### config.mk
export PLATFORM = asap7
export DESIGN_NAME = mix_columns_iter
export DESIGN_NICKNAME = d
export VERILOG_FILES = /design/src/rtl/aes_pkg.sv /design/src/rtl/mix_single_column.sv /design/src/rtl/mix_columns_iter.sv
export SDC_FILE = /design/constraint.sdc
export NUM_CORES = 1
export LEC_CHECK = 0
export BUFFER_PORTS_ARGS = -buffer_cell BUFx2_ASAP7_75t_R
export CELL_PAD_IN_SITES_DETAIL_PLACEMENT = 0
export CELL_PAD_IN_SITES_GLOBAL_PLACEMENT = 1
export CORE_MARGIN = 1
export CORE_UTILIZATION = 43
export CORNER = TC
export CTS_BUF_LIST = BUFx8_ASAP7_75t_R
export CTS_CLUSTER_DIAMETER = 40
export CTS_CLUSTER_SIZE = 25
export DETAILED_ROUTE_END_ITERATION = 10
export GPL_ROUTABILITY_DRIVEN = 0
export GPL_TIMING_DRIVEN = 1
export MAX_ROUTING_LAYER = M5
export PLACE_DENSITY_LB_ADDON = 0.1
export SLEW_MARGIN = 20
export SYNTH_ARGS = -nofsm -noshare
export SYNTH_HDL_FRONTEND = slang
export SYNTH_SLANG_ARGS = --single-unit
export TNS_END_PERCENT = 1
### constraint.sdc
# times in ps, capacitances in fF
create_clock -name clk -period 710 [get_ports clk]
set_input_delay 71 -clock clk [delete_from_list [all_inputs] [get_ports clk]]
set_output_delay 71 -clock clk [all_outputs]
set_load 5 [all_outputs]
### src/rtl/aes_pkg.sv
// Shared AES definitions: widths, reduction polynomial, xtime and the
// MixColumns FSM state type.
package aes_pkg;

  localparam int         BLOCK_W  = 128;
  localparam int         COL_W    = 32;
  localparam logic [7:0] AES_POLY = 8'h1B;

  typedef enum logic [1:0] {
    IDLE,
    RUN,
    DONE
  } state_t;

  // Multiply by x in GF(2^8), reducing modulo the AES polynomial.
  function automatic logic [7:0] xtime(input logic [7:0] a);
    return {a[6:0], 1'b0} ^ (a[7] ? AES_POLY : 8'h00);
  endfunction

endpackage

### src/rtl/mix_single_column.sv
// Combinational MixColumns on one 32-bit column (row r = bits [8r+7:8r]).
// MIX_COLUMNS_INV_EN adds the inv input and the InvMixColumns multipliers.
module mix_single_column
  import aes_pkg::*;
(
  input  logic [COL_W-1:0] col,
`ifdef MIX_COLUMNS_INV_EN
  input  logic             inv,
`endif
  output logic [COL_W-1:0] mixed
);

  logic [7:0] a   [4];
  logic [7:0] x2  [4];
  logic [7:0] x3  [4];
  logic [7:0] fwd [4];

  for (genvar r = 0; r < 4; r++) begin : g_row
    localparam int R1 = (r + 1) % 4;
    localparam int R2 = (r + 2) % 4;
    localparam int R3 = (r + 3) % 4;

    assign a[r]   = col[8*r +: 8];
    assign x2[r]  = xtime(a[r]);
    assign x3[r]  = x2[r] ^ a[r];
    assign fwd[r] = x2[r] ^ x3[R1] ^ a[R2] ^ a[R3];

`ifdef MIX_COLUMNS_INV_EN
    // Row r of the inverse matrix: 0E 0B 0D 09 starting at column r.
    logic [7:0] x4, x8, m9, mb, md, me;
    logic [7:0] rev;
    assign x4  = xtime(x2[r]);
    assign x8  = xtime(x4);
    assign me  = x8 ^ x4 ^ x2[r];
    assign mb  = xtime(xtime(xtime(a[R1]))) ^ x2[R1] ^ a[R1];
    assign md  = xtime(xtime(xtime(a[R2]))) ^ xtime(x2[R2]) ^ a[R2];
    assign m9  = xtime(xtime(xtime(a[R3]))) ^ a[R3];
    assign rev = me ^ mb ^ md ^ m9;
    assign mixed[8*r +: 8] = inv ? rev : fwd[r];
`else
    assign mixed[8*r +: 8] = fwd[r];
`endif
  end

endmodule

### src/rtl/mix_columns_iter.sv
// Iterative AES MixColumns: CYCLE_COLS columns per clock through shared mixers.
// MIX_COLUMNS_INV_EN adds the inv port selecting InvMixColumns per block.
module mix_columns_iter
  import aes_pkg::*;
#(
  parameter int CYCLE_COLS = 1
) (
  input  logic               clk,
  input  logic               rst,
  input  logic               in_valid,
  output logic               in_ready,
  input  logic [BLOCK_W-1:0] data_in,
`ifdef MIX_COLUMNS_INV_EN
  input  logic               inv,
`endif
  output logic               out_valid,
  input  logic               out_ready,
  output logic [BLOCK_W-1:0] data_out,
  output logic               busy
);

  localparam int         N    = 4 / CYCLE_COLS;
  localparam logic [1:0] LAST = 2'(N - 1);

  state_t               state, state_next;
  logic [1:0]           col_idx;
  logic [1:0]           base;
  logic [BLOCK_W-1:0]   work, work_next;
  logic                 accept, last;
  logic [1:0]           col_sel [CYCLE_COLS];
  logic [COL_W-1:0]     mix_in  [CYCLE_COLS];
  logic [COL_W-1:0]     mix_out [CYCLE_COLS];
`ifdef MIX_COLUMNS_INV_EN
  logic                 inv_q;
`endif

  always_ff @(posedge clk or posedge rst) begin
    if (rst) state <= IDLE;
    else     state <= state_next;
  end

  always_comb begin
    state_next = state;
    in_ready   = 1'b0;
    busy       = 1'b0;
    case (state)
      IDLE: begin
        in_ready = 1'b1;
        if (in_valid) state_next = RUN;
      end
      RUN: begin
        busy = 1'b1;
        if (last) state_next = DONE;
      end
      DONE: begin
        busy = 1'b1;
        if (out_ready) state_next = IDLE;
      end
      default: state_next = IDLE;
    endcase
  end

  assign accept = in_valid & in_ready;
  assign last   = (col_idx == LAST);
  assign base   = 2'(col_idx * CYCLE_COLS);

  // One mixer per column slot; col_idx selects which group of columns feeds them.
  for (genvar g = 0; g < CYCLE_COLS; g++) begin : g_mix
    assign col_sel[g] = base + 2'(g);
    assign mix_in[g]  = work[{col_sel[g], 5'b0} +: COL_W];

    mix_single_column u_mix (
      .col   (mix_in[g]),
`ifdef MIX_COLUMNS_INV_EN
      .inv   (inv_q),
`endif
      .mixed (mix_out[g])
    );
  end

  always_comb begin
    work_next = work;
    for (int g = 0; g < CYCLE_COLS; g++) begin
      work_next[{col_sel[g], 5'b0} +: COL_W] = mix_out[g];
    end
  end

  // Columns are mixed in place; data_out only loads on the final group so it
  // holds the previous result until the next block completes.
  always_ff @(posedge clk or posedge rst) begin
    if (rst) begin
      work      <= '0;
      data_out  <= '0;
      out_valid <= 1'b0;
      col_idx   <= 2'd0;
`ifdef MIX_COLUMNS_INV_EN
      inv_q     <= 1'b0;
`endif
    end else begin
      case (state)
        IDLE: begin
          if (accept) begin
            work    <= data_in;
            col_idx <= 2'd0;
`ifdef MIX_COLUMNS_INV_EN
            inv_q   <= inv;
`endif
          end
        end
        RUN: begin
          work <= work_next;
          if (last) begin
            data_out  <= work_next;
            out_valid <= 1'b1;
          end else begin
            col_idx <= col_idx + 2'd1;
          end
        end
        DONE: begin
          if (out_ready) out_valid <= 1'b0;
        end
        default: ;
      endcase
    end
  end

endmodule
==> results_dict.tcl, run 1 <==
set metrics [dict create \
    initial_utilization 0.436 \
    use_m2 0.295 \
    final_antenna_net_count 0 \
    hold_path.class "in2async" \
    timing.slew.headroom 0.217 \
    post-cts-setup-buffer-count 0 \
    cp_common_cell "XNOR2x2_ASAP7_75t_R" \
    worstMarginPinSlew_ps 251 \
    cap_viol_max_count 0 \
    numPortBuffers 262 \
    fin_worst_skew_ps 8.15 \
    ctsRootBufferMaster "BUFx8_ASAP7_75t_R" \
    layout.cells.most_common_list "INVx1_ASAP7_75t_R (385), BUFx2_ASAP7_75t_R (262), DFFASRHQNx1_ASAP7_75t_R (261), TIEHIx1_ASAP7_75t_R (261), NOR2x1_ASAP7_75t_R (134)" \
    gr-usage-m4 0.0257 \
    setup.worst_path.class "reg2reg" \
    routed_wire_length_per_instance_um 2.92 \
    grt_pass1_wl_um 9430 \
    dieHeight_um 24.9 \
    vias 17300 \
    crit_chain "BUFx6f -> NAND2x1 -> OA211x2 -> NOR2x1 -> XNOR2x2 -> XNOR2x2 -> XNOR2x2 -> OA222x2" \
    setup-tns-final_ps 0 \
    worst_path_max_delay_cell "DFFASRHQNx1_ASAP7_75t_R" \
    drt_drc_violations_left 0 \
    worst_path_largest_cell_delay_ps 69 \
    die-width_um 24.9 \
    rsz0062_at_grt "false" \
    die_area_um2 622 \
    layout.cells.non_filler 2271 \
    yosys_register_bits 261 \
    routed_via_density 7.63 \
    regArea_um2 98.9 \
    layout.nets 2235 \
    run_status "complete, no violations" \
    post_route_cells_drive_above_1_share 0.311 \
    fp.coreArea_um2 519 \
    setup-violations-final 0 \
    layout-area-overhead-vs-synth_pct 14.3 \
    pin_count 263 \
    start_kind "flop" \
    htreeDepth 1 \
    critical_path_peak_fanout 88 \
    post_cts_hold_buffers 0 \
    cp.required_ps 775 \
    antenna_cells 0 \
    num_rows 84 \
    clk-insertion-delay-late_ps 86 \
    final_period_minus_worst_setup_slack_ps 459 \
    groute.usage.overall 0.162 \
    layout_worst_path_cycle_share 0.647 \
    filler_cell_count 2958 \
    cp-end-kind "flop" \
    global_route.peak_usage_layer "M2" \
    syn_inst 1654 \
    route.final.wire_length_um 6640 \
    drt-initial-drc-count 568 \
    hold_ws_ps 0.577 \
    timing.fmax_mhz 2180 \
    groute.layer.m3.usage 0.262 \
    post_synthesis_mean_instance_area_um2 0.137 \
    synth_cell_type_count 28 \
    cts_buffers 14 \
    yosys_warnings 1 \
    cts.sink_count 261 \
    mappedNetlistArea_um2 226 \
    grt_remaining_overflow 0 \
    dr.pass1.iters 5 \
    first_global_vias 15000 \
    max-clock-path-buffers 3 \
    area_occupied_by_multi_input_gates_um2 102 \
    tritoncts_clock_tree "built" \
    worstPathArrival_ps 524 \
    register_clock_pin_slew_on_the_reported_worst_setup_and_hold_paths_ps 28 \
    cts_resized 0 \
    largest_net_degree_at_the_start_of_global_routing 145 \
    hold_violations 0 \
    hpwlAfterDp_um 4850 \
    dp.cells 2252 \
    final_common_cell "INVx1_ASAP7_75t_R" \
    synth.yosys.seq_area_share 0.437 \
    report.final.slew_viol_count 0 \
]
[final timing paths]
path	start	endpoint	slack [ps]	depth (start not counted)
max reg2reg	col_idx[0]$_DFFE_PP0P_	work[1]$_DFFE_PP0P_	251	8
min	rst	work[105]$_DFFE_PP0P_	0.6	2
min in group clk	data_in[116]	work[116]$_DFFE_PP0P_	6	2
max in group asynchronous	rst	work[8]$_DFFE_PP0P_	555	3
min reg2reg	out_valid$_DFFE_PP0P_	out_valid$_DFFE_PP0P_	69	2
max	col_idx[0]$_DFFE_PP0P_	work[1]$_DFFE_PP0P_	251	8
[critical path, delay by kind of cell (launching register included)]
family	cells	cell delay, ps
xor gates and xnor gates	3	139
and+or+nand+nor	2	74
AOI/OAI and AO/OA	2	71
DFF	1	69
buffers and inverters	1	50
[area by class of cell]
| class | instances | area share |
|---|---|---|
| Sequential cell | 261 | 0.383 |
| Tap cell | 168 | 0.0189 |
| Clock inverter | 1 | 0.000733 |
| Clock buffer | 15 | 0.0101 |
| Multi-Input combinational cell | 896 | 0.394 |
| Inverter | 387 | 0.0659 |
| Tie cell | 261 | 0.0441 |
| Timing Repair Buffer | 282 | 0.0840 |
[metal layers]
metal	wire length, um	part of all wire
M6	0	0
M3	3330	0.50
M2	2420	0.36
M4	713	0.11
M7	0	0
M5	182	0.027
[metrics by stage]
step	cell area, um2	setup slack [ps]	utilization
6_report	259	251	0.498
3_3_place_gp	255	277	0.491
3_5_place_dp	255	272	0.491
4_1_cts	258	270	0.497
5_1_grt	259	250	0.498
2_1_floorplan	238	287	-
[cells in the mapped netlist]
cell / count / area share
INVx1_ASAP7_75t_R: 386 / 0.075
DFFASRHQNx1_ASAP7_75t_R: 261 / 0.44
NOR2x1_ASAP7_75t_R: 134 / 0.052
NAND2x1_ASAP7_75t_R: 130 / 0.050
AO21x1_ASAP7_75t_R: 95 / 0.037
BUFx2_ASAP7_75t_R: 92 / 0.030
XNOR2x2_ASAP7_75t_R: 77 / 0.055
OA222x2_ASAP7_75t_R: 67 / 0.052
OR2x2_ASAP7_75t_R: 65 / 0.025
OA211x2_ASAP7_75t_R: 64 / 0.033
AO221x1_ASAP7_75t_R: 60 / 0.039
AO32x1_ASAP7_75t_R: 60 / 0.031
OA21x2_ASAP7_75t_R: 41 / 0.018
OR3x1_ASAP7_75t_R: 32 / 0.012
XOR2x2_ASAP7_75t_R: 24 / 0.017
NAND3x1_ASAP7_75t_R: 15 / 0.011
BUFx3_ASAP7_75t_R: 14 / 0.0054
AND2x2_ASAP7_75t_R: 8 / 0.0031
NOR2x2_ASAP7_75t_R: 8 / 0.0052
XNOR2x1_ASAP7_75t_R: 7 / 0.0054
AND3x1_ASAP7_75t_R: 4 / 0.0015
XOR2x1_ASAP7_75t_R: 3 / 0.0023
OAI21x1_ASAP7_75t_R: 2 / 0.0010
BUFx12f_ASAP7_75t_R: 1 / 0.0012
BUFx4f_ASAP7_75t_R: 1 / 0.00052
BUFx6f_ASAP7_75t_R: 1 / 0.00064
INVx2_ASAP7_75t_R: 1 / 0.00026
TIEHIx1_ASAP7_75t_R: 1 / 0.00019
[cells by family (layout without fill, tap and decap cells)]
family | count (synthesis) | count (layout) | synth area share
DFF | 261 | 261 | 0.437
AOI/OAI and AO/OA | 389 | 389 | 0.211
and+or+nand+nor | 396 | 396 | 0.160
buffers and inverters | 496 | 685 | 0.112
xor gates and xnor gates | 111 | 111 | 0.0793
other | 1 | 261 | 0.000193
[registers in the layout, indices dropped and copies added, names as in the netlist]
name	flops
data_out	128
work	128
col_idx	2
state	2
out_valid	1
Power of run 1 is not shown: default switching activity piles up to over one toggle a cycle in this logic, so the estimate is an artifact.
==> run 2: changes to the inputs <==
- CORE_UTILIZATION: 43 -> 47
- clock period: 710 -> 430 ps (I/O delays scaled with it)
==> run 2 against run 1 <==
Net effect: the flow now finishes with violations (setup timing); first-iteration DRC count rose by 1.6%; flip-flop and latch count is the same; clock-buffer cell count is the same; clock skew grew 1.7 ps; setup slack worse by 260 ps; die area fell by 7.8%; design area grew 4.9%; sequential share of layout area is 1.8 points lower; routed wire length about the same; fmax is 4.4% higher; cell count is 6.6% higher; worst hold slack gained 3.8 ps; largest cell class unchanged; highest routed layer unchanged.
==> results_dict.tcl, run 2 (synthesized netlist as in run 1, its figures left out) <==
set metrics [dict create \
    run_status "finished with violations" \
    failed_checks "setup timing" \
    numPortBuffers 262 \
    final_common_cell "BUFx2_ASAP7_75t_R" \
    htreeDepth 1 \
    hold_path.class "in2reg" \
    antenna_cells 0 \
    largest_net_degree_at_the_start_of_global_routing 99 \
    dr.pass1.iters 6 \
    dp.cells 2265 \
    drt-initial-drc-count 577 \
    max-clock-path-buffers 3 \
    reg_top3 "data_out (128), work (128)" \
    clk-insertion-delay-late_ps 87 \
    cts_buffers 14 \
    layout.nets 2392 \
    setup.worst_path.class "reg2reg" \
    start_kind "flop" \
    cts.sink_count 261 \
    report.final.slew_viol_count 0 \
    cp-end-kind "flop" \
    tritoncts_clock_tree "built" \
    setup-violations-final 9 \
    routed_wire_length_per_instance_um 2.74 \
    fp.coreArea_um2 472 \
    layout-area-overhead-vs-synth_pct 19.9 \
    vias 17900 \
    pin_count 263 \
    hold_violations 0 \
    first_global_vias 15800 \
    route.final.wire_length_um 6630 \
    initial_utilization 0.479 \
    layout.cells.most_common_list "BUFx2_ASAP7_75t_R (400), INVx1_ASAP7_75t_R (385), DFFASRHQNx1_ASAP7_75t_R (261), TIEHIx1_ASAP7_75t_R (261), NOR2x1_ASAP7_75t_R (134)" \
    groute.usage.overall 0.178 \
    rsz0062_at_grt "false" \
    cap_viol_max_count 0 \
    cp.required_ps 496 \
    drt_drc_violations_left 0 \
    worstPathArrival_ps 506 \
    hpwlAfterDp_um 4910 \
    register_clock_pin_slew_on_the_reported_worst_setup_and_hold_paths_ps 30 \
    final_period_minus_worst_setup_slack_ps 440 \
    dieHeight_um 23.9 \
    finalCoreUtilization 0.574 \
    layout_worst_path_cycle_share 1.02 \
    fin_worst_skew_ps 9.89 \
    post_route_cells_drive_above_1_share 0.359 \
    final_antenna_net_count 0 \
    timing.fmax_mhz 2280 \
    num_rows 80 \
    layout.cells.non_filler 2420 \
    worst_setup_margin_ps -9.56 \
    grt_pass1_wl_um 9630 \
    critical_path_peak_fanout 93 \
    die-width_um 23.9 \
    die_area_um2 573 \
    grt_remaining_overflow 0 \
    ctsRootBufferMaster "BUFx8_ASAP7_75t_R" \
    post-cts-setup-buffer-count 0 \
    routed_via_density 7.38 \
    worstMarginPinSlew_ps 290 \
    timing.slew.headroom 0.0953 \
]
[run 2: cell types whose count changed in the layout (fill, tap and decap cells not counted), sizes merged]
cell / delta
BUF: +157
[run 2: area by class of cell]
| type | instances | area [um2] |
|---|---|---|
| clock buffer | 15 | 2.62 |
| clock inverter | 1 | 0.190 |
| fill | 2641 | 201 |
| inverter | 387 | 17.0 |
| multi-input combinational | 896 | 102 |
| sequential | 261 | 98.9 |
| tap | 160 | 4.67 |
| tie | 261 | 11.4 |
| timing repair buffer | 439 | 34.6 |
[run 2: per-layer routing]
metal | track usage | routed length (um)
M5 | 0.0208 | 202
M7 | - | 0
M3 | 0.290 | 3340
M6 | - | 0
M4 | 0.0318 | 740
M2 | 0.322 | 2350
[run 2: critical path, cell delays in order (launching register included)]
cell and delay, ps:
DFFASRHQNx1_ASAP7_75t_R 76, BUFx24_ASAP7_75t_R 40, BUFx6f_ASAP7_75t_R 35, NOR2x1_ASAP7_75t_R 23
AND3x2_ASAP7_75t_R 46, BUFx24_ASAP7_75t_R 35, OR2x2_ASAP7_75t_R 52, OA21x2_ASAP7_75t_R 22
[run 2: worst paths after layout]
| check | start | end | slack (ps) | depth (start not counted) |
|---|---|---|---|---|
| max in group asynchronous | rst | data_out[83]$_DFFE_PP0P_ | 207 | 7 |
| worst max-delay path | col_idx[0]$_DFFE_PP0P_ | data_out[111]$_DFFE_PP0P_ | -10 | 7 |
| min in group asynchronous | rst | data_out[75]$_DFFE_PP0P_ | 15 | 5 |
| worst max register to register | col_idx[0]$_DFFE_PP0P_ | data_out[111]$_DFFE_PP0P_ | -10 | 7 |
| worst min register to register | out_valid$_DFFE_PP0P_ | out_valid$_DFFE_PP0P_ | 70 | 2 |
| worst min-delay path | data_in[108] | work[108]$_DFFE_PP0P_ | 4 | 3 |
[run 2: timing repair]
action / CTS / global route
hold buffers: 131 / 7
endpoints found under the hold margin: 122 / 9
setup endpoints to repair: 0 / 2
resized for setup: 0 / 1
[run 2: stage by stage]
step                      cell area [um2]  setup TNS, ps  hold WS, ps  setup WS (ps)
after CTS                             270              0        0.130           21.9
after detailed placement              258              0         64.9           22.5
final                                 271          -24.4         4.34          -9.56
after floorplan                       238              0         52.2           34.9
after global placement                258              0         64.7           25.2
after global routing                  271              0        0.612           6.97
Power of run 2 is left out for the same reason.
==> run 3: changes to the inputs <==
- CTS_BUF_LIST: BUFx8_ASAP7_75t_R -> default
- PLACE_DENSITY_LB_ADDON: 0.1 -> 0.15
==> run 3 against run 2 <==
Net effect: the flow now finishes without violations; die area did not move; critical path depth rose by 2; via count barely moved; first-iteration DRC count rose by 12%; global-route usage fell by 0.34 points; flip-flop and latch count did not move.
==> results_dict.tcl, run 3 (synthesized netlist as in run 1, its figures left out) <==
set metrics [dict create \
    cp_common_cell "XNOR2x2_ASAP7_75t_R" \
    dieHeight_um 23.9 \
    cts_buffers 14 \
    final_common_cell "BUFx2_ASAP7_75t_R" \
    start_kind "flop" \
    report.final.slew_viol_count 0 \
    dr.pass1.iters 6 \
    ctsRootBufferMaster "BUFx8_ASAP7_75t_R" \
    register_clock_pin_slew_on_the_reported_worst_setup_and_hold_paths_ps 22 \
    htreeDepth 1 \
    fp.coreArea_um2 472 \
    max-clock-path-buffers 3 \
    critical_path_peak_fanout 68 \
    critPathTopFamily "XOR/XNOR gates" \
    setup.worst_path.class "reg2reg" \
    layout_worst_path_cycle_share 0.995 \
    cp-end-kind "flop" \
    run_status "complete, no violations" \
    reg_top3 "data_out (128), work (128)" \
    layout-area-overhead-vs-synth_pct 20.6 \
    first_global_vias 15800 \
    num_rows 80 \
    worstMarginPinSlew_ps 241 \
    hpwlAfterDp_um 4750 \
    largest_net_degree_at_the_start_of_global_routing 130 \
    numPortBuffers 262 \
    grt_pass1_wl_um 9410 \
    die_area_um2 573 \
    die-width_um 23.9 \
    post_route_cells_drive_above_1_share 0.357 \
    cts.sink_count 261 \
    routed_via_density 7.42 \
    final_period_minus_worst_setup_slack_ps 428 \
    fin_worst_skew_ps 9.23 \
    cp.required_ps 495 \
    routed_wire_length_per_instance_um 2.72 \
    layout.cells.non_filler 2410 \
    layout.cells.most_common_list "BUFx2_ASAP7_75t_R (391), INVx1_ASAP7_75t_R (385), DFFASRHQNx1_ASAP7_75t_R (261), TIEHIx1_ASAP7_75t_R (261), NOR2x1_ASAP7_75t_R (133)" \
    setup-violations-final 0 \
    route.final.wire_length_um 6560 \
    worst_path_max_delay_cell "DFFASRHQNx1_ASAP7_75t_R" \
    drt_drc_violations_left 0 \
    crit_chain "BUFx3 -> BUFx24 -> NAND2x1 -> OA211x2 -> NOR2x1 -> XNOR2x2 -> XNOR2x2 -> XNOR2x2 -> OA222x2" \
    groute.usage.overall 0.174 \
    final_antenna_net_count 0 \
    initial_utilization 0.479 \
    drt-initial-drc-count 648 \
    post-place-ws_ps 26.5 \
    layout.nets 2382 \
    pin_count 263 \
    antenna_cells 0 \
    cap_viol_max_count 0 \
    hold_path.class "in2reg" \
    critPathBufInv 2 \
    clk-insertion-delay-late_ps 86 \
    worst_setup_margin_ps 2.17 \
    timing.slew.headroom 0.246 \
    vias 17900 \
    grt_remaining_overflow 0 \
    dp.cells 2257 \
    tritoncts_clock_tree "built" \
    worst_path_largest_cell_delay_ps 76 \
    hold_violations 0 \
    worstPathArrival_ps 493 \
    timing.fmax_mhz 2340 \
]
[run 3: path summary, 6_finish.rpt]
kind	from	endpoint	slack [ps]	cells after the start
setup / recovery	col_idx[0]$_DFFE_PP0P_	work[101]$_DFFE_PP0P_	2	9
hold / removal	data_in[124]	work[124]$_DFFE_PP0P_	0.03	3
setup reg to reg	col_idx[0]$_DFFE_PP0P_	work[101]$_DFFE_PP0P_	2	9
hold reg to reg	work[49]$_DFFE_PP0P_	data_out[49]$_DFFE_PP0P_	69	2
max in group asynchronous	rst	data_out[45]$_DFFE_PP0P_	283	5
min in group asynchronous	rst	data_out[89]$_DFFE_PP0P_	9	4
[run 3: per-stage QoR]
stage	cell area [um2]	utilization	TNS, ps	hold WS (ps)
floorplan	238	-	0	52.2
global placement	257	0.545	0	70.5
detailed placement	257	0.545	0	71.1
CTS	270	0.572	0	0.0207
global route	273	0.577	-0.0178	0.216
finish	273	0.577	0	0.0257
[run 3: layout make-up]
type	instances	area (um2)
clock inverters	1	0.190
inverters	387	17.0
well taps	160	4.67
clock buffers	15	4.37
repair buffers	429	34.2
tie cells	261	11.4
flip-flops and latches	261	98.9
fillers	2629	200
multi-input cells	896	102
[run 3: what timing repair did]
item | in CTS | in global routing
hold buffers | 114 | 15
endpoints found under the setup margin | 0 | 36
endpoints found under the hold margin | 113 | 62
resized for setup | 0 | 3
setup buffers | 0 | 4
[run 3: worst min-delay path: stages]
cell and delay (ps):
BUFx2_ASAP7_75t_R 15, BUFx2_ASAP7_75t_R 18, OA222x2_ASAP7_75t_R 25
[run 3: routing by layer]
| metal | vias up | track usage | wire, um |
|---|---|---|---|
| M5 | 0 | 0.0228 | 219 |
| M6 | 0 | - | 0 |
| M2 | 9807 | 0.319 | 2270 |
| M3 | 1532 | 0.282 | 3280 |
| M4 | 210 | 0.0288 | 792 |
| M7 | - | - | 0 |
| M1 | 6325 | - | - |
Power of run 3 is left out for the same reason.
